The PDK used here is ASAP7 with modified .lib files: the timing, capacitance and power values were changed, while the .lef, .gds and wire RC files are unchanged. All results below are for the modified .lib, and differ from what the original PDK gives.

`src/rtl/approx_add_pipe.sv`:
```
// Pipelined approximate unsigned adder.
// The low APPROX_LSB bits are ORed (approx beats) or truly added (exact beats).
// The upper carry chain is cut into STAGES registered segments, and the
// operands travel down the pipe alongside the partial sum.
// A single global stall (adv) freezes every stage when the output is blocked.
module approx_add_pipe #(
  parameter int WIDTH      = 8,
  parameter int APPROX_LSB = 1,
  parameter int STAGES     = 2,
  parameter int CNT_W      = 16
) (
  input  logic             clk,
  input  logic             rst_n,
  input  logic             in_valid,
  output logic             in_ready,
  input  logic [WIDTH-1:0] in_a,
  input  logic [WIDTH-1:0] in_b,
  input  logic             in_exact,
  output logic             out_valid,
  input  logic             out_ready,
  output logic [WIDTH:0]   out_sum,
  output logic [CNT_W-1:0] err_cnt,
  input  logic             cnt_clr
);

  localparam int K = APPROX_LSB;
  localparam int U = WIDTH - K;
  localparam int S = (U + STAGES - 1) / STAGES;

  // Per-stage pipeline registers (index = stage) and their next values.
  logic             v_q [STAGES];
  logic [WIDTH-1:0] a_q [STAGES];
  logic [WIDTH-1:0] b_q [STAGES];
  logic             x_q [STAGES];
  logic [WIDTH:0]   s_q [STAGES];
  logic             c_q [STAGES];

  logic             v_d [STAGES];
  logic [WIDTH-1:0] a_d [STAGES];
  logic [WIDTH-1:0] b_d [STAGES];
  logic             x_d [STAGES];
  logic [WIDTH:0]   s_d [STAGES];
  logic             c_d [STAGES];

  logic             adv;
  logic             accept;
  logic             err_ev;
  logic [CNT_W-1:0] err_q;

  assign out_valid = v_q[STAGES-1];
  assign out_sum   = s_q[STAGES-1];
  assign adv       = !out_valid || out_ready;
  assign in_ready  = adv;
  assign accept    = in_valid && adv;
  assign err_cnt   = err_q;

  // Error event: an approx beat whose low parts overlap loses at least one carry.
  always_comb begin
    logic ov;
    ov = 1'b0;
    for (int j = 0; j < K; j++) begin
      ov = ov | (in_a[j] & in_b[j]);
    end
    err_ev = ov && !in_exact;
  end

  // Next-state of every stage: stage 0 resolves the low part, each stage adds its segment.
  always_comb begin
    logic [WIDTH-1:0] a;
    logic [WIDTH-1:0] b;
    logic             x;
    logic             c;
    logic [WIDTH:0]   s;
    logic [1:0]       t;
    int               lo;
    int               hi;
    for (int g = 0; g < STAGES; g++) begin
      lo = (g * S < U) ? g * S : U;
      hi = (g == STAGES - 1) ? U : (((g + 1) * S < U) ? (g + 1) * S : U);
      t  = 2'b00;
      if (g == 0) begin
        a = in_a;
        b = in_b;
        x = in_exact;
        c = 1'b0;
        s = '0;
        for (int j = 0; j < K; j++) begin
          if (x) begin
            t    = {1'b0, a[j]} + {1'b0, b[j]} + {1'b0, c};
            s[j] = t[0];
            c    = t[1];
          end else begin
            s[j] = a[j] | b[j];
          end
        end
        v_d[g] = in_valid;
      end else begin
        a      = a_q[g-1];
        b      = b_q[g-1];
        x      = x_q[g-1];
        c      = c_q[g-1];
        s      = s_q[g-1];
        v_d[g] = v_q[g-1];
      end
      for (int j = 0; j < U; j++) begin
        if (j >= lo && j < hi) begin
          t        = {1'b0, a[K+j]} + {1'b0, b[K+j]} + {1'b0, c};
          s[K+j]   = t[0];
          c        = t[1];
        end
      end
      if (g == STAGES - 1) begin
        s[WIDTH] = c;
      end
      a_d[g] = a;
      b_d[g] = b;
      x_d[g] = x;
      s_d[g] = s;
      c_d[g] = c;
    end
  end

  // Pipeline advance under global stall, plus the saturating error counter.
  always_ff @(posedge clk) begin
    if (!rst_n) begin
      for (int g = 0; g < STAGES; g++) begin
        v_q[g] <= 1'b0;
        a_q[g] <= '0;
        b_q[g] <= '0;
        x_q[g] <= 1'b0;
        s_q[g] <= '0;
        c_q[g] <= 1'b0;
      end
      err_q <= '0;
    end else begin
      if (adv) begin
        for (int g = 0; g < STAGES; g++) begin
          v_q[g] <= v_d[g];
          a_q[g] <= a_d[g];
          b_q[g] <= b_d[g];
          x_q[g] <= x_d[g];
          s_q[g] <= s_d[g];
          c_q[g] <= c_d[g];
        end
      end
      if (cnt_clr) begin
        err_q <= '0;
      end else if (accept && err_ev && (err_q != {CNT_W{1'b1}})) begin
        err_q <= err_q + CNT_W'(1);
      end
    end
  end

endmodule

```
`config.mk`:
```
export PLATFORM = asap7
export DESIGN_NAME = approx_add_pipe
export DESIGN_NICKNAME = d
export VERILOG_FILES = /design/src/rtl/approx_add_pipe.sv
export SDC_FILE = /design/constraint.sdc
export NUM_CORES = 1
export LEC_CHECK = 0
export ABC_AREA = 1
export BC_NLDM_LIB_FILES = /design/modified/asap7sc7p5t_AO_RVT_FF_nldm_211120.lib /design/modified/asap7sc7p5t_INVBUF_RVT_FF_nldm_220122.lib /design/modified/asap7sc7p5t_OA_RVT_FF_nldm_211120.lib /design/modified/asap7sc7p5t_SIMPLE_RVT_FF_nldm_211120.lib /design/modified/asap7sc7p5t_SEQ_RVT_FF_nldm_220123.lib
export BUFFER_PORTS_ARGS = -buffer_cell BUFx2_ASAP7_75t_R
export CAP_MARGIN = 40
export CORE_MARGIN = 0.75
export CORE_UTILIZATION = 49
export CORNER = BC
export DETAILED_ROUTE_END_ITERATION = 12
export GPL_TIMING_DRIVEN = 0
export MAX_ROUTING_LAYER = M5
export PLACE_DENSITY_LB_ADDON = 0.15
export SYNTH_ARGS = -nofsm -noshare
export SYNTH_HDL_FRONTEND = slang
export SYNTH_SLANG_ARGS = --single-unit
```
`constraint.sdc`:
```
# times in ps, capacitances in fF
create_clock -name clk -period 435 [get_ports clk]
set_input_delay 21.75 -clock clk [delete_from_list [all_inputs] [get_ports clk]]
set_output_delay 21.75 -clock clk [all_outputs]
set_load 0.5 [all_outputs]
```
`asap7_excerpts/config.mk`:
```
# Some lines of asap7/config.mk
# A value set with ?= is a default, which the design's own settings replace.
export DONT_USE_CELLS          = *x1p*_ASAP7* *xp*_ASAP7*
export DONT_USE_CELLS          += SDF* ICG*
export PLACE_DENSITY ?= 0.60
export MIN_ROUTING_LAYER       ?= M2
export MIN_CLK_ROUTING_LAYER   ?= M4
export MAX_ROUTING_LAYER       ?= M7
```
`asap7_excerpts/tech.lef`:
```
# Some lines of asap7/lef/asap7_tech_1x_201209.lef
LAYER M1
  TYPE ROUTING ;
  DIRECTION VERTICAL ;
  PITCH 0.036 ;
  WIDTH 0.018 ;
END M1
LAYER M2
  TYPE ROUTING ;
  DIRECTION HORIZONTAL ;
  WIDTH 0.018 ;
  PITCH 0.045 0.036 ;
END M2
LAYER M3
  TYPE ROUTING ;
  DIRECTION VERTICAL ;
  PITCH 0.036 ;
  WIDTH 0.018 ;
END M3
LAYER M4
  TYPE ROUTING ;
  DIRECTION HORIZONTAL ;
  PITCH 0.048 ;
  WIDTH 0.024 ;
END M4
LAYER M5
  TYPE ROUTING ;
  DIRECTION VERTICAL ;
  PITCH 0.048 ;
  WIDTH 0.024 ;
END M5
LAYER M6
  TYPE ROUTING ;
  DIRECTION HORIZONTAL ;
  PITCH 0.064 ;
  WIDTH 0.032 ;
END M6
LAYER M7
  TYPE ROUTING ;
  DIRECTION VERTICAL ;
  PITCH 0.064 ;
  WIDTH 0.032 ;
  TYPE ROUTING ;
  DIRECTION VERTICAL ;
END M7
# Some lines of asap7/lef/asap7sc7p5t_28_R_1x_220121a.lef
SITE asap7sc7p5t
  CLASS CORE ;
  SIZE 0.054 BY 0.270 ;
END asap7sc7p5t
```
`asap7_excerpts/setRC.tcl`:
```
# Some lines of asap7/setRC.tcl
# kohm/um and fF/um, for estimates until the routed wires are extracted.
set_layer_rc -layer M2 -resistance 4.62311E-02 -capacitance 1.84542E-01
set_layer_rc -layer M3 -resistance 3.63251E-02 -capacitance 1.53955E-01
set_layer_rc -layer M4 -resistance 2.03083E-02 -capacitance 1.89434E-01
set_layer_rc -layer M5 -resistance 1.93005E-02 -capacitance 1.71593E-01
set_layer_rc -layer M6 -resistance 1.18619E-02 -capacitance 1.76146E-01
set_layer_rc -layer M7 -resistance 1.25311E-02 -capacitance 1.47030E-01
set_wire_rc -signal -resistance 3.23151E-02 -capacitance 1.73323E-01
set_wire_rc -clock -resistance 5.13971E-02 -capacitance 1.44549E-01
```
`asap7_excerpts/modified/cells.lib`:
```
/* modified .lib (not the original values) */
/* An excerpt, not the whole library; the values are the modified ones that the flow read. It holds,
   for a selection of cell families, the type with the most total area after synthesis of run 1.
   Some cells of the worst setup path after layout of run 1 are included. Some of that path's arcs
   have their delay table, with only the index points near the path's slews and loads. The other
   tables are samples, cut to their first index points. Units and nominal conditions, the same in
   each file, are given once. Other cells, attributes and tables are omitted. */
/* /design/modified/asap7sc7p5t_AO_RVT_FF_nldm_211120.lib (modified) */
library (asap7sc7p5t_AO_RVT_FF_nldm_211120) {
  delay_model : table_lookup;
  capacitive_load_unit (1,ff);
  leakage_power_unit : "1pW";
  time_unit : "1ps";
  voltage_unit : "1V";
  nom_voltage : 0.77;
  lu_table_template (delay_template_7x7_x1) {
    variable_1 : input_net_transition;
    variable_2 : total_output_net_capacitance;
  }
  power_lut_template (power_template_7x7_x1) {
    variable_1 : input_transition_time;
    variable_2 : total_output_net_capacitance;
  }
  cell (AO22x1_ASAP7_75t_R) {
    area : 0.13122;
    leakage_power () {
      value : 115.004;
    }
    pin (Y) {
      direction : output;
      function : "(A1 * A2) + (B1 * B2)";
      timing () {
        related_pin : "A1";
        timing_sense : positive_unate;
        timing_type : combinational;
        cell_rise (delay_template_7x7_x1) {
          index_1 ("5, 10");
          index_2 ("0.72, 1.44");
          values ( \
            "17.3674, 20.1445", \
            "18.4435, 21.217" \
          );
        }
      }
      internal_power () {
        related_pin : "B2";
        when : "(!A1 * !A2 * B1)";
        rise_power (power_template_7x7_x1) {
          index_1 ("5, 10");
          index_2 ("0.72, 1.44, 2.88");
          values ( \
            "0.130916, 0.136269, 0.142077", \
            "0.126474, 0.131515, 0.137393" \
          );
        }
      }
    }
    pin (A1) {
      direction : input;
      capacitance : 0.502296;
    }
    pin (A2) {
      direction : input;
      capacitance : 0.545823;
    }
    pin (B1) {
      direction : input;
      capacitance : 0.531778;
    }
    pin (B2) {
      direction : input;
      capacitance : 0.564016;
    }
  }
}
/* /design/modified/asap7sc7p5t_INVBUF_RVT_FF_nldm_220122.lib (modified) */
library (asap7sc7p5t_INVBUF_RVT_FF_nldm_211120) {
  lu_table_template (delay_template_7x7_x1) {
    variable_1 : input_net_transition;
    variable_2 : total_output_net_capacitance;
  }
  power_lut_template (power_template_7x7_x1) {
    variable_1 : input_transition_time;
    variable_2 : total_output_net_capacitance;
  }
  cell (BUFx2_ASAP7_75t_R) {
    area : 0.0729;
    leakage_power () {
      value : 193.092;
    }
    pin (Y) {
      direction : output;
      function : "A";
    }
    pin (A) {
      direction : input;
      capacitance : 0.502027;
    }
  }
  cell (BUFx6f_ASAP7_75t_R) {
    area : 0.1458;
    pin (Y) {
      direction : output;
      function : "A";
      timing () {
        related_pin : "A";
        timing_sense : positive_unate;
        timing_type : combinational;
        cell_fall (delay_template_7x7_x1) {
          index_1 ("20, 40");
          index_2 ("11.52, 23.04");
          values ( \
            "18.2996, 22.5671", \
            "22.3749, 26.7344" \
          );
        }
      }
    }
    pin (A) {
      direction : input;
      capacitance : 1.15985;
    }
  }
  cell (INVx1_ASAP7_75t_R) {
    area : 0.04374;
    leakage_power () {
      value : 52.8382;
    }
    pin (Y) {
      direction : output;
      function : "!A";
      internal_power () {
        related_pin : "A";
        rise_power (power_template_7x7_x1) {
          index_1 ("5, 10, 20");
          index_2 ("0.72, 1.44");
          values ( \
            "0.215437, 0.221881", \
            "0.207429, 0.211307", \
            "0.210226, 0.211742" \
          );
        }
      }
    }
    pin (A) {
      direction : input;
      capacitance : 0.799948;
    }
  }
  cell (INVx2_ASAP7_75t_R) {
    area : 0.05832;
    pin (Y) {
      direction : output;
      function : "!A";
      timing () {
        related_pin : "A";
        timing_sense : negative_unate;
        timing_type : combinational;
        cell_fall (delay_template_7x7_x1) {
          index_1 ("10, 20");
          index_2 ("1.44, 2.88");
          values ( \
            "5.64479, 7.77726", \
            "7.09812, 9.94411" \
          );
        }
      }
    }
    pin (A) {
      direction : input;
      capacitance : 1.54493;
    }
  }
}
/* /design/modified/asap7sc7p5t_OA_RVT_FF_nldm_211120.lib (modified) */
library (asap7sc7p5t_OA_RVT_FF_nldm_211120) {
  lu_table_template (delay_template_7x7_x1) {
    variable_1 : input_net_transition;
    variable_2 : total_output_net_capacitance;
  }
  cell (OAI21x1_ASAP7_75t_R) {
    area : 0.11664;
    leakage_power () {
      value : 224.358;
    }
    pin (Y) {
      direction : output;
      function : "(!A1 * !A2) + (!B)";
      timing () {
        related_pin : "A2";
        timing_sense : negative_unate;
        timing_type : combinational;
        cell_rise (delay_template_7x7_x1) {
          index_1 ("10, 20, 40");
          index_2 ("1.44, 2.88");
          values ( \
            "10.9155, 14.6998", \
            "13.0538, 17.145", \
            "16.2447, 20.985" \
          );
        }
      }
    }
    pin (A1) {
      direction : input;
      capacitance : 1.33835;
    }
    pin (A2) {
      direction : input;
      capacitance : 1.16523;
    }
    pin (B) {
      direction : input;
      capacitance : 1.4892;
    }
  }
}
/* /design/modified/asap7sc7p5t_SIMPLE_RVT_FF_nldm_211120.lib (modified) */
library (asap7sc7p5t_SIMPLE_RVT_FF_nldm_250407) {
  lu_table_template (delay_template_7x7) {
    variable_1 : input_net_transition;
    variable_2 : total_output_net_capacitance;
  }
  cell (AND2x2_ASAP7_75t_R) {
    area : 0.08748;
    cell_leakage_power : 124.29;
    leakage_power () {
      value : 124.29;
    }
    pin (Y) {
      direction : output;
      function : "(A * B)";
      timing () {
        related_pin : "A";
        timing_sense : positive_unate;
        timing_type : combinational;
        cell_rise (delay_template_7x7) {
          index_1 ("5, 10, 20");
          index_2 ("1.44, 2.88, 5.76");
          values ( \
            "17.7384, 20.7757, 26.0151", \
            "18.9223, 21.9568, 27.1893", \
            "21.0354, 24.0859, 29.3339" \
          );
        }
      }
    }
    pin (A) {
      direction : input;
      capacitance : 0.537251;
    }
    pin (B) {
      direction : input;
      capacitance : 0.54816;
    }
  }
  cell (FAx1_ASAP7_75t_R) {
    area : 0.20412;
    cell_leakage_power : 203.602;
    leakage_power () {
      value : 203.602;
    }
    pin (CON) {
      direction : output;
      function : "(!A * !B) + (!A * !CI) + (!B * !CI)";
      timing () {
        related_pin : "A";
        timing_sense : negative_unate;
        timing_type : combinational;
        cell_rise (delay_template_7x7) {
          index_1 ("5, 10, 20");
          index_2 ("0.72, 1.44");
          values ( \
            "14.6079, 18.539", \
            "16.0164, 19.9607", \
            "18.5929, 22.537" \
          );
        }
      }
    }
    pin (SN) {
      direction : output;
      function : "(A * B * !CI) + (A * !B * CI) + (!A * B * CI) + (!A * !B * !CI)";
    }
    pin (A) {
      direction : input;
      capacitance : 2.16588;
    }
    pin (B) {
      direction : input;
      capacitance : 2.3765;
    }
    pin (CI) {
      direction : input;
      capacitance : 1.75037;
    }
  }
  cell (NAND2x1_ASAP7_75t_R) {
    area : 0.08748;
    cell_leakage_power : 184.017;
    leakage_power () {
      value : 184.017;
    }
    pin (Y) {
      direction : output;
      function : "(!A) + (!B)";
    }
    pin (A) {
      direction : input;
      capacitance : 1.19767;
    }
    pin (B) {
      direction : input;
      capacitance : 1.19941;
    }
  }
  cell (NAND3x2_ASAP7_75t_R) {
    area : 0.2916;
    pin (Y) {
      direction : output;
      function : "(!A) + (!B) + (!C)";
      timing () {
        related_pin : "A";
        timing_sense : negative_unate;
        timing_type : combinational;
        cell_rise (delay_template_7x7) {
          index_1 ("20, 40, 80");
          index_2 ("2.88, 5.76, 11.52");
          values ( \
            "15.6063, 20.417, 29.1796", \
            "20.4491, 26.7155, 36.6662", \
            "27.6338, 35.8518, 48.8278" \
          );
        }
      }
    }
    pin (A) {
      direction : input;
      capacitance : 3.20912;
    }
    pin (B) {
      direction : input;
      capacitance : 3.13124;
    }
    pin (C) {
      direction : input;
      capacitance : 2.9052;
    }
  }
  cell (NOR2x2_ASAP7_75t_R) {
    area : 0.1458;
    cell_leakage_power : 174.322;
    leakage_power () {
      value : 174.322;
    }
    pin (Y) {
      direction : output;
      function : "(!A * !B)";
      timing () {
        related_pin : "B";
        timing_sense : negative_unate;
        timing_type : combinational;
        cell_rise (delay_template_7x7) {
          index_1 ("10, 20");
          index_2 ("1.44, 2.88");
          values ( \
            "10.9961, 14.0819", \
            "13.6086, 17.696" \
          );
        }
      }
    }
    pin (A) {
      direction : input;
      capacitance : 2.04506;
    }
    pin (B) {
      direction : input;
      capacitance : 2.15978;
    }
  }
  cell (OR3x1_ASAP7_75t_R) {
    area : 0.08748;
    cell_leakage_power : 100.473;
    leakage_power () {
      value : 100.473;
    }
    pin (Y) {
      direction : output;
      function : "(A) + (B) + (C)";
      timing () {
        related_pin : "A";
        timing_sense : positive_unate;
        timing_type : combinational;
        cell_rise (delay_template_7x7) {
          index_1 ("5, 10");
          index_2 ("0.72, 1.44");
          values ( \
            "13.2808, 16.0479", \
            "15.1516, 17.9223" \
          );
        }
      }
    }
    pin (A) {
      direction : input;
      capacitance : 0.705991;
    }
    pin (B) {
      direction : input;
      capacitance : 0.662242;
    }
    pin (C) {
      direction : input;
      capacitance : 0.697969;
    }
  }
  cell (XOR2x2_ASAP7_75t_R) {
    area : 0.16038;
    cell_leakage_power : 255.506;
    leakage_power () {
      value : 255.506;
    }
    pin (Y) {
      direction : output;
      function : "(A * !B) + (!A * B)";
      timing () {
        related_pin : "A";
        timing_sense : non_unate;
        timing_type : combinational;
        cell_rise (delay_template_7x7) {
          index_1 ("5, 10, 20");
          index_2 ("1.44, 2.88, 5.76");
          values ( \
            "33.5634, 37.3197, 43.7141", \
            "35.6954, 39.4577, 45.8508", \
            "39.4032, 43.1687, 49.5658" \
          );
        }
      }
    }
    pin (A) {
      direction : input;
      capacitance : 1.21491;
    }
    pin (B) {
      direction : input;
      capacitance : 1.31972;
    }
  }
}
/* /design/modified/asap7sc7p5t_SEQ_RVT_FF_nldm_220123.lib (modified) */
library (asap7sc7p5t_SEQ_RVT_FF_nldm_220123) {
  lu_table_template (delay_template_7x7) {
    variable_1 : input_net_transition;
    variable_2 : total_output_net_capacitance;
  }
  power_lut_template (passive_power_template_7x1) {
    variable_1 : input_transition_time;
  }
  cell (DFFHQNx1_ASAP7_75t_R) {
    area : 0.2916;
    leakage_power () {
      value : 274.27;
    }
    pin (QN) {
      direction : output;
      function : "IQN";
      timing () {
        related_pin : "CLK";
        timing_sense : non_unate;
        timing_type : rising_edge;
        cell_rise (delay_template_7x7) {
          index_1 ("10, 20, 40");
          index_2 ("2.88, 5.76");
          values ( \
            "52.0052, 62.787", \
            "55.0714, 65.8308", \
            "59.4492, 70.2073" \
          );
        }
      }
    }
    pin (CLK) {
      direction : input;
      capacitance : 0.683833;
      internal_power () {
        when : "(!D * !QN)";
        fall_power (passive_power_template_7x1) {
          index_1 ("5, 10");
          values ( \
            "1.1241, 1.11503" \
          );
        }
      }
    }
    pin (D) {
      direction : input;
      capacitance : 0.813968;
    }
    ff (IQN,IQNN) {
      clocked_on : "CLK";
      next_state : "!D";
    }
  }
}
```
Results with the modified .lib:
Yosys cells after proc, flatten, opt, wreduce, memory -nomap -nowiden
Memories as Yosys holds them, arrays and structs flattened.
Cells that the tools add are included.
- memories: 5
- RAM bits: 54
- output and inout port bits: 27
- register bits after elaboration: 16
- mux-type cells: 16
- eq/ne operators: 1
- add/sub/neg operators: 16
- bitwise operators: 13
- reduce and logical (&&, ||, !) cells: 8
- memory list (name ; depth ; bits a word ; rd ports ; clocked after memory_dff ; write ports ; line ; source):
    s_q ; 2 ; 9 ; 2 ; 0 ; 2 ; 35 ; logic [WIDTH:0] s_q [STAGES];
    a_q ; 2 ; 8 ; 1 ; 0 ; 2 ; 32 ; logic [WIDTH-1:0] a_q [STAGES];
    b_q ; 2 ; 8 ; 1 ; 0 ; 2 ; 33 ; logic [WIDTH-1:0] b_q [STAGES];
    c_q ; 2 ; 1 ; 1 ; 0 ; 2 ; 36 ; logic c_q [STAGES];
    v_q ; 2 ; 1 ; 2 ; 0 ; 2 ; 31 ; logic v_q [STAGES];
- operators with widths (operator ; count):
    8-bit two-way mux ; 4
    9-bit two-way mux ; 2
    1-bit by 1-bit adder with 2-bit output ; 8
    16-bit by 1-bit adder with 16-bit output, second input constant ; 1
    16-bit inequality test, second input constant ; 1
    2-bit by 1-bit adder with 2-bit output ; 7
    1-bit OR ; 11
    1-bit two-way mux ; 10
    1-bit logical AND ; 4
    1-bit logical NOT ; 2
    2-bit OR reduction ; 1
    1-bit bitwise AND ; 1
    1-bit logical OR ; 1
    1-bit inverter ; 1

Logic depth before layout (Yosys ltp)
Gate-level depths: netlist of run 1.
- depth in word-level cells: 7
- gate-level depth with buffers: 12

Worst setup path before layout of run 1
No wires, ideal clock.
- path type: register -> register
- start point: register err_q[1], in the netlist err_cnt[1]
- end point: register err_q[13], in the netlist err_cnt[13]
- cell stages (with the launch flop): 12
- path buffers: 1
- data required time: 417.7 ps
- arrival: 282.2 ps
- period minus slack after synthesis: 299.5 ps
- setup slack: 135.5 ps
- path through: DFFHQNx1 > NOR2x2 > NAND3x2 > NOR3x2 > NAND3x2 > NOR3x2 > NAND3x2 > OAI21x1 > BUFx6f > OAI21x1 > INVx2 > NOR2x2
- longest elaborated chain between the ends: 2
- ends and longest elaborated chain (what ; line ; source):
    start: declaration ; 48 ; logic [CNT_W-1:0] err_q;
    start signal: assignment ; 149 ; err_q <= err_q + CNT_W'(1);
    parallel branches: the longest is 2 deep, another holds 16-bit by 1-bit adder with 16-bit output ; n/a ;
Several ways; the timed one is not identified.
A chain may end at the register's enable or synchronous reset.

Final worst setup path of run 1
Same ends and word-level chain as after synthesis.

The excerpt's cells in the synthesized netlist of run 1
- instances and area (library cell ; count ; total area (um2)):
    DFFHQNx1 ; 39 ; 11.372
    AO22x1 ; 21 ; 2.756
    INVx1 ; 61 ; 2.668
    OAI21x1 ; 17 ; 1.983
    NOR2x2 ; 13 ; 1.895
    FAx1 ; 7 ; 1.429
    NAND2x1 ; 12 ; 1.050
    XOR2x2 ; 6 ; 0.962
    NAND3x2 ; 3 ; 0.875
    AND2x2 ; 7 ; 0.612
    BUFx2 ; 6 ; 0.437
    BUFx6f ; 3 ; 0.437
    INVx2 ; 7 ; 0.408
    OR3x1 ; 1 ; 0.087
    other types (14) ; 27 ; 3.470
    all cells ; 230 ; 30.443

Cell delays on the worst setup path of the routed design of run 1
With extracted wires. A load is pins plus wire; the timer also models wire resistance, so a delay can differ from the table's value at that load.
- path type: register -> register
- clock arrival at the launching flip-flop: 35.5 ps
- arc by arc (library cell ; arc ; edge in and out ; wire delay to the input (ps) ; input transition (ps) ; fanout ; output load (fF) ; cell delay (ps)):
    DFFHQNx1 ; CLK to QN ; rise to rise ; 0.0 ; 28.9 ; 3 ; 4.37 ; 62.5
    NOR2x2 ; B to Y ; rise to fall ; 0.3 ; 41.7 ; 3 ; 5.49 ; 28.9
    NAND3x2 ; A to Y ; fall to rise ; 0.6 ; 35.5 ; 4 ; 5.95 ; 25.4
    NOR3x2 ; A to Y ; rise to fall ; 0.7 ; 31.9 ; 4 ; 6.51 ; 30.1
    NAND3x2 ; A to Y ; fall to rise ; 0.8 ; 48.3 ; 4 ; 7.24 ; 30.8
    NOR3x2 ; A to Y ; rise to fall ; 1.3 ; 38.7 ; 2 ; 4.47 ; 27.5
    NAND3x2 ; A to Y ; fall to rise ; 0.3 ; 40.0 ; 3 ; 3.65 ; 22.0
    OAI21x1 ; A2 to Y ; rise to fall ; 0.4 ; 24.8 ; 7 ; 5.84 ; 20.3
    BUFx6f ; A to Y ; fall to fall ; 0.3 ; 34.9 ; 10 ; 14.57 ; 22.0
    OAI21x1 ; A2 to Y ; fall to rise ; 1.3 ; 15.9 ; 1 ; 1.66 ; 12.7
    INVx2 ; A to Y ; rise to fall ; 0.2 ; 19.5 ; 1 ; 2.25 ; 8.5
    NOR2x2 ; B to Y ; fall to rise ; 0.2 ; 10.7 ; 1 ; 0.85 ; 9.9
- arrival: 342.4 ps
- data required time: 460.2 ps
- setup slack: 117.8 ps

Results with the modified .lib:
==> results of run 1 <==
-- power breakdown --
group / leakage [nW] / internal [W] / switching, W
Combinational: 27.8 / 0.0000254 / 0.0000243
Sequential: 11.5 / 0.000221 / 0.00000266
Clock: 0.721 / 0.0000242 / 0.0000572
Total: 40.1 / 0.000271 / 0.0000842
-- worst max-delay path: cells and delay by family (launching register included) --
| kind | cells | cell delay, ps |
|---|---|---|
| buffers and inverters | 2 | 30 |
| AND/OR/NAND/NOR | 7 | 175 |
| flip-flops | 1 | 62 |
| AO/OA/AOI/OAI | 2 | 33 |
-- state kept, by name, indices dropped and copies added, names as in the netlist --
signal / count
a_q: 3
b_q: 3
c_q: 1
err_cnt: 16
s_q: 14
v_q: 2
-- kinds of logic (layout without fill, tap and decap cells) --
family,Yosys count,in the layout,synth area share (%)
AO/OA/AOI/OAI,48,48,19.5
flip-flops,39,39,37.4
XOR/XNOR,6,6,3.16
adder cells (fa/ha/maj),7,7,4.69
AND/OR/NAND/NOR,52,52,22.0
buffers and inverters,78,142,13.3
-- cells in the mapped netlist, types with 2 or more instances --
cell	instances
DFFHQNx1	39
NOR3x2	2
OAI21x1	17
NAND3x1	2
NAND2x1	12
INVx2	7
BUFx2	6
XOR2x2	6
AOI21x1	3
AO21x1	4
AND2x2	7
NOR2x1	6
NOR2x2	13
INVx1	61
FAx1	7
AO22x1	21
NAND3x2	3
AND2x4	2
BUFx6f	3
-- worst paths after layout --
| check | to | slack [ps] |
|---|---|---|
| hold / removal | b_q[0][5]$_SDFFCE_PN0P_ | 4 |
| hold reg to reg | s_q[0][9]$_SDFFCE_PN0P_ | 51 |
| setup / recovery | err_cnt[13]$_SDFFE_PP0P_ | 118 |
| setup reg to reg | err_cnt[13]$_SDFFE_PP0P_ | 118 |
-- per-stage QoR --
stage	utilization [%]	total power [W]
3_3_place_gp	60.1	0.000280
4_1_cts	62.1	0.000358
2_1_floorplan	-	0.000267
5_1_grt	62.1	0.000364
3_5_place_dp	60.1	0.000280
6_report	62.1	0.000355
-- layer usage --
metal / up-vias / global-route usage, % / routed length [µm]
M1: 804 / - / -
M2: 1023 / 16.3 / 197
M3: 72 / 12.4 / 206
M4: 31 / 2.25 / 22
M5: 0 / 2.90 / 20
M6: 0 / - / 0
M7: - / - / 0
-- placed cells by master (no fill, tap or decap) --
master / instances
INVx5: 1
NAND2x2: 1
DFFHQNx1: 39
FAx1: 7
AOI21x1: 3
AND5x1: 1
AOI211x1: 1
INVx4: 1
NOR2x1: 6
NAND3x2: 3
XOR2x2: 6
AND3x1: 1
AND3x2: 1
AO32x1: 1
NOR3x2: 2
NAND2x1: 12
OAI21x1: 17
NAND3x1: 2
INVx1: 61
OA31x2: 1
BUFx2: 67
AND2x2: 7
OR3x1: 1
AO22x1: 21
AO21x1: 4
BUFx6f: 3
NOR2x2: 13
AND2x4: 2
INVx2: 9
-- final cells by class --
cell class	count	area (µm²)	area share, %
inverters	69	3.16	8.61
repair buffers	56	4.08	11.1
plain buffers	9	0.875	2.38
multi-input cells	113	15.0	40.9
flip-flops and latches	39	11.4	31.0
well taps	56	1.63	4.44
clock inverters	3	0.219	0.595
clock buffers	5	0.365	0.992
==> impl_metrics.tcl, run 1 <==
set metrics [dict create \
    max-vdd-ir-drop_mv 2.73 \
    synthDistinctLibCells 28 \
    timing.final.max_slew_violations 0 \
    fill_cells 349 \
    ios 49 \
    cts_tree "built" \
    timing.hold.ws_ps 3.73 \
    r2r_cells 11 \
    hold_start "in_b[5]" \
    r2r_start "err_cnt[1]$_SDFFE_PP0P_" \
    die_w_um 9.38 \
    die_h_um 9.38 \
    avgViaCountPerCell 5.51 \
    fin_skew_ps 3.69 \
    synth_top_flop_cell "DFFHQNx1" \
    clk_path_buf_depth 2 \
    grt_use_total_pct 8.98 \
    ctsHoldBuffers 8 \
    ant_nets 0 \
    maxCapViolCount 0 \
    avgRoutedWirePerCell_um 1.28 \
    rows 28 \
    grt_pass1_vias 1924 \
    cellPowerDensity_mw_per_mm2 9670 \
    drc 0 \
    grt_first_pass_wirelength_um 775 \
    leakagePower_nw 40.1 \
    cts_sinks 39 \
    tns_ps 0 \
    coreArea_um2 59.2 \
    path_clk_slew_ps 30 \
    hold_path_class "in -> reg" \
    critPathKind "reg -> reg" \
    design_area_um2 36.7 \
    endpoint_kind "flop" \
    grt_setup_unrepaired "false" \
    ys_ff_latch 39 \
    yosys-top-cells-area "DFFHQNx1 (37%), AO22x1 (9.1%), INVx1 (8.8%), OAI21x1 (6.5%), NOR2x2 (6.2%)" \
    post_cts_resized 0 \
    drt_iter0_drc 20 \
    synth_top_area_share_pct 37.4 \
    arrival_ps 342 \
    synthArstFlopShare_pct 0 \
    cts_setup_buffers 0 \
    syn_avg_cell_area_um2 0.132 \
    routabilityCongestion 0.583 \
    finalWirelength_um 447 \
    cp-start-kind "flop" \
    place_worst_setup_slack_ps 117 \
    slowest_delay_ps 62 \
    final_cell_count_no_fill 350 \
    cp.required_ps 460 \
    period_minus_slack_ps 317 \
    firstDrtPassIters 2 \
    cts_buffers 5 \
    netlist_area_um2 30.4 \
    syn-instance-count 230 \
    clock-root-buffer "BUFx2" \
    setup-violations-final 0 \
    vias 1930 \
    period_share_pct 72.9 \
    placed_cell_area_um2 35.6 \
    critPathSlowestCell "DFFHQNx1" \
    dp.cells 334 \
    maxSlewHeadroom_pct 81.4 \
    h-tree-depth 2 \
    hpwl_um 357 \
    ys_seq_area_share_pct 37.4 \
    status "finished, final reports clean" \
    cp_max_fo 10 \
    grt_max_degree 13 \
    fmax_mhz 3150 \
    clock_latency_ps 37 \
    initial_utilization_pct 51.4 \
    tightest_slew_ps 59.5 \
    area_growth_pct 20.7 \
    startpoint "err_cnt[1]$_SDFFE_PP0P_" \
    port_buffers 48 \
    dieArea_um2 88.0 \
    grt-ovfl-total 0 \
    synth.net_count 259 \
    synth_warnings 1 \
    yosys.area.top_type "DFFHQNx1" \
    worst_slack_ps 118 \
    finalHoldViolCount 0 \
    path_cells "NOR2x2 > NAND3x2 > NOR3x2 > NAND3x2 > NOR3x2 > NAND3x2 > OAI21x1 > BUFx6f > OAI21x1 > INVx2 > NOR2x2" \
    drive_gt1_share_pct 39.8 \
    min_path_cells 3 \
    antenna_cells 0 \
    cpMostUsedCell "NAND3x2" \
    fin_nets 322 \
]
Note: power is estimated with default switching activity, not from simulation.
==> run 2, diff against run 1 <==
==> constraint.sdc (replaced) <==
# times in ps, capacitances in fF
create_clock -name clk -period 265 [get_ports clk]
set_input_delay 13.25 -clock clk [delete_from_list [all_inputs] [get_ports clk]]
set_output_delay 13.25 -clock clk [all_outputs]
set_load 0.5 [all_outputs]
Results with the modified .lib:
==> run 2 against run 1 <==
Against the previous run:
- the flow now finishes with violations (negative setup slack)
- flip-flop and latch count unchanged
- final area increased by 8.5%
- sequential power grew 64%
==> impl_metrics.tcl, run 2 (synthesis results as in run 1) <==
set metrics [dict create \
    timing.final.max_slew_violations 0 \
    grt_use_total_pct 9.55 \
    cts_tree "built" \
    hpwl_um 364 \
    route.m3.wl_um 239 \
    area_growth_pct 30.9 \
    grt_pass1_vias 1971 \
    port_buffers 48 \
    drive_gt1_share_pct 45.9 \
    ios 49 \
    rows 28 \
    die_h_um 9.38 \
    cp.required_ps 290 \
    endpoint_kind "flop" \
    final_cell_count_no_fill 374 \
    setup-violations-final 3 \
    vias 2030 \
    hold_path_class "in -> reg" \
    critPathKind "reg -> reg" \
    path_clk_slew_ps 31 \
    cp-start-kind "flop" \
    place_worst_setup_slack_ps -55.4 \
    largest_reg_flops 16 \
    die_w_um 9.38 \
    maxCapViolCount 0 \
    cp_max_fo 3 \
    period_minus_slack_ps 270 \
    firstDrtPassIters 2 \
    clk_path_buf_depth 2 \
    grt-ovfl-total 0 \
    avgViaCountPerCell 5.43 \
    fmax_mhz 3710 \
    dieArea_um2 88.0 \
    p_total_w 0.000642 \
    tightest_slew_ps 60.1 \
    maxSlewHeadroom_pct 81.2 \
    grt_first_pass_wirelength_um 834 \
    clock-root-buffer "BUFx2" \
    cts_sinks 39 \
    status "finished with violations" \
    finalWirelength_um 490 \
    drc 0 \
    period_share_pct 102 \
    cellPowerDensity_mw_per_mm2 16100 \
    h-tree-depth 2 \
    coreArea_um2 59.2 \
    arrival_ps 295 \
    fin_skew_ps 3.69 \
    ant_nets 0 \
    grt_setup_unrepaired "true" \
    violations "negative setup slack" \
    max-vdd-ir-drop_mv 3.41 \
    wl_m4_um 24 \
    routabilityCongestion 0.558 \
    cts_buffers 5 \
    antenna_cells 0 \
    fin_nets 346 \
    leakagePower_nw 49.8 \
    finalHoldViolCount 0 \
    avgRoutedWirePerCell_um 1.31 \
    initial_utilization_pct 51.4 \
    worst_slack_ps -4.60 \
    most-common-layout-cells "BUFx2 (75), INVx1 (61), DFFHQNx1 (38), AO22x1 (21), OAI21x1 (17)" \
    dp.cells 334 \
    drt_iter0_drc 10 \
    clock_latency_ps 36 \
    wl_m2_um 204 \
    final_common_cell "BUFx2" \
    grt_max_degree 13 \
]
-- run 2: changes by cell type in the layout (fill, tap and decap cells not counted), sizes merged --
| cell | change |
|---|---|
| BUF | +26 |
| INV | -2 |
-- run 2: timing repair --
action | in CTS | in global routing
pin swaps | 16 | 15
setup buffers | 13 | 1
gates cloned | 2 | 0
setup endpoints to repair | 15 | 15
hold buffers | 16 | 0
resized for setup | 11 | 4
endpoints found under the hold margin | 8 | 0
-- run 2: final timing paths --
| kind | startpoint | to | slack (ps) | cells after the start |
|---|---|---|---|---|
| max | err_cnt[0]$_SDFFE_PP0P_ | err_cnt[13]$_SDFFE_PP0P_ | -5 | 12 |
| min | in_b[7] | b_q[0][7]$_SDFFCE_PN0P_ | 5 | 4 |
| max reg2reg | err_cnt[0]$_SDFFE_PP0P_ | err_cnt[13]$_SDFFE_PP0P_ | -5 | 12 |
| min reg2reg | s_q[0][0]$_SDFFCE_PN0P_ | s_q[0][0]$_SDFFCE_PN0P_ | 52 | 2 |
-- run 2: area by class of cell --
class	count	area, µm²
tap	56	1.63
multi-input combinational	113	15.4
clock inverter	1	0.102
timing repair buffer	80	6.30
sequential	39	11.4
fill	340	19.3
buffer	9	0.991
clock buffer	7	0.802
inverter	69	3.19
-- run 2: report_power, final --
| part | internal (W) | total (W) | switching [W] |
|---|---|---|---|
| Sequential | 0.000364 | 0.000368 | 0.00000443 |
| Combinational | 0.0000467 | 0.0000887 | 0.0000420 |
| Clock | 0.0000906 | 0.000186 | 0.0000950 |
-- run 2: metrics by stage --
step | cell area [µm²] | setup TNS [ps] | utilization, % | hold slack, ps
after floorplan | 30.6 | -442 | - | 16.2
final | 39.8 | -9.00 | 67.3 | 5.10
after CTS | 39.6 | -258 | 66.8 | 3.94
after global placement | 35.7 | -733 | 60.3 | 26.9
after global routing | 39.8 | -151 | 67.3 | 3.53
after detailed placement | 35.7 | -761 | 60.3 | 26.9
-- run 2: worst max-delay path, cell delays in order (launching register included) --
cell,delay [ps]
DFFHQNx1,49
BUFx6f,13
NOR2x2,15
NAND3x2,18
NOR3x2,23
NAND3x2,18
BUFx6f,13
NOR2x2,12
NAND2x2,17
NOR2x2,21
NAND3x1,29
OAI21x1,14
NOR2x2,13
-- run 2: per-layer routing --
metal / vias up / share of wire [%] / track usage [%]
M1: 853 / - / -
M2: 1072 / 42 / 16.1
M3: 77 / 49 / 14.3
M4: 28 / 4.9 / 2.72
M5: 0 / 4.3 / 2.70
M6: 0 / 0 / -
M7: - / 0 / -
==> run 3, diff against run 2 <==
--- a/config.mk
+++ b/config.mk
@@ -19,3 +19,4 @@
 export SYNTH_ARGS = -nofsm -noshare
 export SYNTH_HDL_FRONTEND = slang
 export SYNTH_SLANG_ARGS = --single-unit
+export TNS_END_PERCENT = 20
Results with the modified .lib:
==> run 3 against run 2 <==
Against the previous run:
- the flow still finishes with violations (negative setup slack)
- core utilization decreased by 0.81 points
- die area unchanged
- flip-flop and latch count stayed put
- largest power group unchanged
==> impl_metrics.tcl, run 3 (synthesis results as in run 1) <==
set metrics [dict create \
    drc 0 \
    port_buffers 48 \
    path_cells "NOR2x2 > NAND3x2 > NOR3x2 > NAND3x2 > BUFx6f > NOR2x2 > NAND2x2 > NOR2x2 > NAND3x1 > OAI21x1 > NOR2x2" \
    arrival_ps 302 \
    critPathKind "reg -> reg" \
    slowest_delay_ps 57 \
    clock-root-buffer "BUFx2" \
    routabilityCongestion 0.579 \
    placed_cell_area_um2 35.6 \
    fin_skew_ps 4.19 \
    area_growth_pct 29.3 \
    path_clk_slew_ps 29 \
    die_h_um 9.38 \
    wl_m4_um 31 \
    initial_utilization_pct 51.4 \
    worst-path-buf-inv 1 \
    avgViaCountPerCell 5.39 \
    die_w_um 9.38 \
    dieArea_um2 88.0 \
    grt_use_total_pct 9.97 \
    largest_reg_flops 16 \
    cpMostUsedCell "NOR2x2" \
    endpoint_kind "flop" \
    drt_iter0_drc 11 \
    route.m3.wl_um 231 \
    fmax_mhz 3620 \
    period_minus_slack_ps 276 \
    grt-ovfl-total 0 \
    critPathSlowestCell "DFFHQNx1" \
    final_cell_count_no_fill 375 \
    period_share_pct 104 \
    violations "negative setup slack" \
    startpoint "err_cnt[1]$_SDFFE_PP0P_" \
    max-vdd-ir-drop_mv 3.47 \
    h-tree-depth 2 \
    setup-violations-final 11 \
    antenna_cells 0 \
    leakagePower_nw 48.5 \
    maxSlewHeadroom_pct 81.4 \
    design_area_um2 39.4 \
    rows 28 \
    coreArea_um2 59.2 \
    finalWirelength_um 483 \
    cts_tree "built" \
    hold_start "in_a[7]" \
    final_common_cell "BUFx2" \
    cp-start-kind "flop" \
    grt_max_degree 12 \
    hpwl_um 357 \
    dp.cells 334 \
    maxCapViolCount 0 \
    firstDrtPassIters 3 \
    clock_latency_ps 36 \
    timing.final.max_slew_violations 0 \
    crit_family "simple AND/OR/NAND/NOR gates" \
    most-common-layout-cells "BUFx2 (75), INVx1 (61), DFFHQNx1 (39), AO22x1 (21), OAI21x1 (17)" \
    cp_max_fo 3 \
    avgRoutedWirePerCell_um 1.29 \
    place_worst_setup_slack_ps -53.7 \
    worst_slack_ps -11.2 \
    wl_m2_um 199 \
    finalHoldViolCount 0 \
    status "finished with violations" \
    hold_path_class "in -> reg" \
    r2r_start "err_cnt[1]$_SDFFE_PP0P_" \
    drive_gt1_share_pct 45.5 \
    grt_first_pass_wirelength_um 864 \
    ios 49 \
    clk_path_buf_depth 2 \
    fin_nets 347 \
    tightest_slew_ps 59.7 \
    cellPowerDensity_mw_per_mm2 15000 \
    vias 2023 \
    cts_buffers 5 \
    cp.required_ps 290 \
    grt_setup_unrepaired "true" \
    cts_sinks 39 \
    grt_pass1_vias 2071 \
    ant_nets 0 \
    tns_ps -40.7 \
]
==> run 3: metrics by stage <==
step / utilization, % / hold WS, ps / total power (W)
after floorplan: - / 16.2 / 0.000439
after global placement: 60.1 / 26.7 / 0.000459
after detailed placement: 60.1 / 26.9 / 0.000460
after CTS: 65.8 / 5.23 / 0.000592
after global routing: 66.5 / 4.14 / 0.000605
final: 66.5 / 6.14 / 0.000591
==> run 3: worst register-to-register path, stage delays in order (launching register included) <==
cell and delay [ps]:
DFFHQNx1 57, NOR2x2 23, NAND3x2 20, NOR3x2 23
NAND3x2 22, BUFx6f 14, NOR2x2 12, NAND2x2 18
NOR2x2 22, NAND3x1 31, OAI21x1 13, NOR2x2 13
==> run 3: cell type report <==
class	instances	area [µm²]
Buffer	9	0.991
Clock buffer	6	0.481
Clock inverter	2	0.117
Fill cell	331	19.8
Inverter	69	3.18
Multi-Input combinational cell	113	15.3
Sequential cell	39	11.4
Tap cell	56	1.63
Timing Repair Buffer	81	6.33
==> run 3: path summary, 6_finish.rpt <==
| path | endpoint | slack, ps | cells past startpoint |
|---|---|---|---|
| min | a_q[0][7]$_SDFFCE_PN0P_ | 6 | 4 |
| min reg2reg | s_q[0][0]$_SDFFCE_PN0P_ | 51 | 2 |
| max | err_cnt[12]$_SDFFE_PP0P_ | -11 | 11 |
| max reg2reg | err_cnt[12]$_SDFFE_PP0P_ | -11 | 11 |
==> run 3: routing by layer <==
layer | GRT usage (%) | part of all wire, %
M6 | - | 0
M2 | 17.3 | 41
M3 | 14.4 | 48
M5 | 2.95 | 4.1
M4 | 2.86 | 6.4
M7 | - | 0
==> run 3: timing repair <==
item / CTS / global route
gates cloned: 1 / 0
hold buffers: 16 / 0
setup buffers: 14 / 2
setup endpoints to repair: 15 / 16
endpoints found under the hold margin: 8 / 0
resized for setup: 4 / 3
pin swaps: 14 / 14
==> run 3: where the power goes <==
group	internal, W	switching (W)
clock	0.0000482	0.0000875
combinational	0.0000459	0.0000411
sequential	0.000363	0.00000436
total	0.000458	0.000133
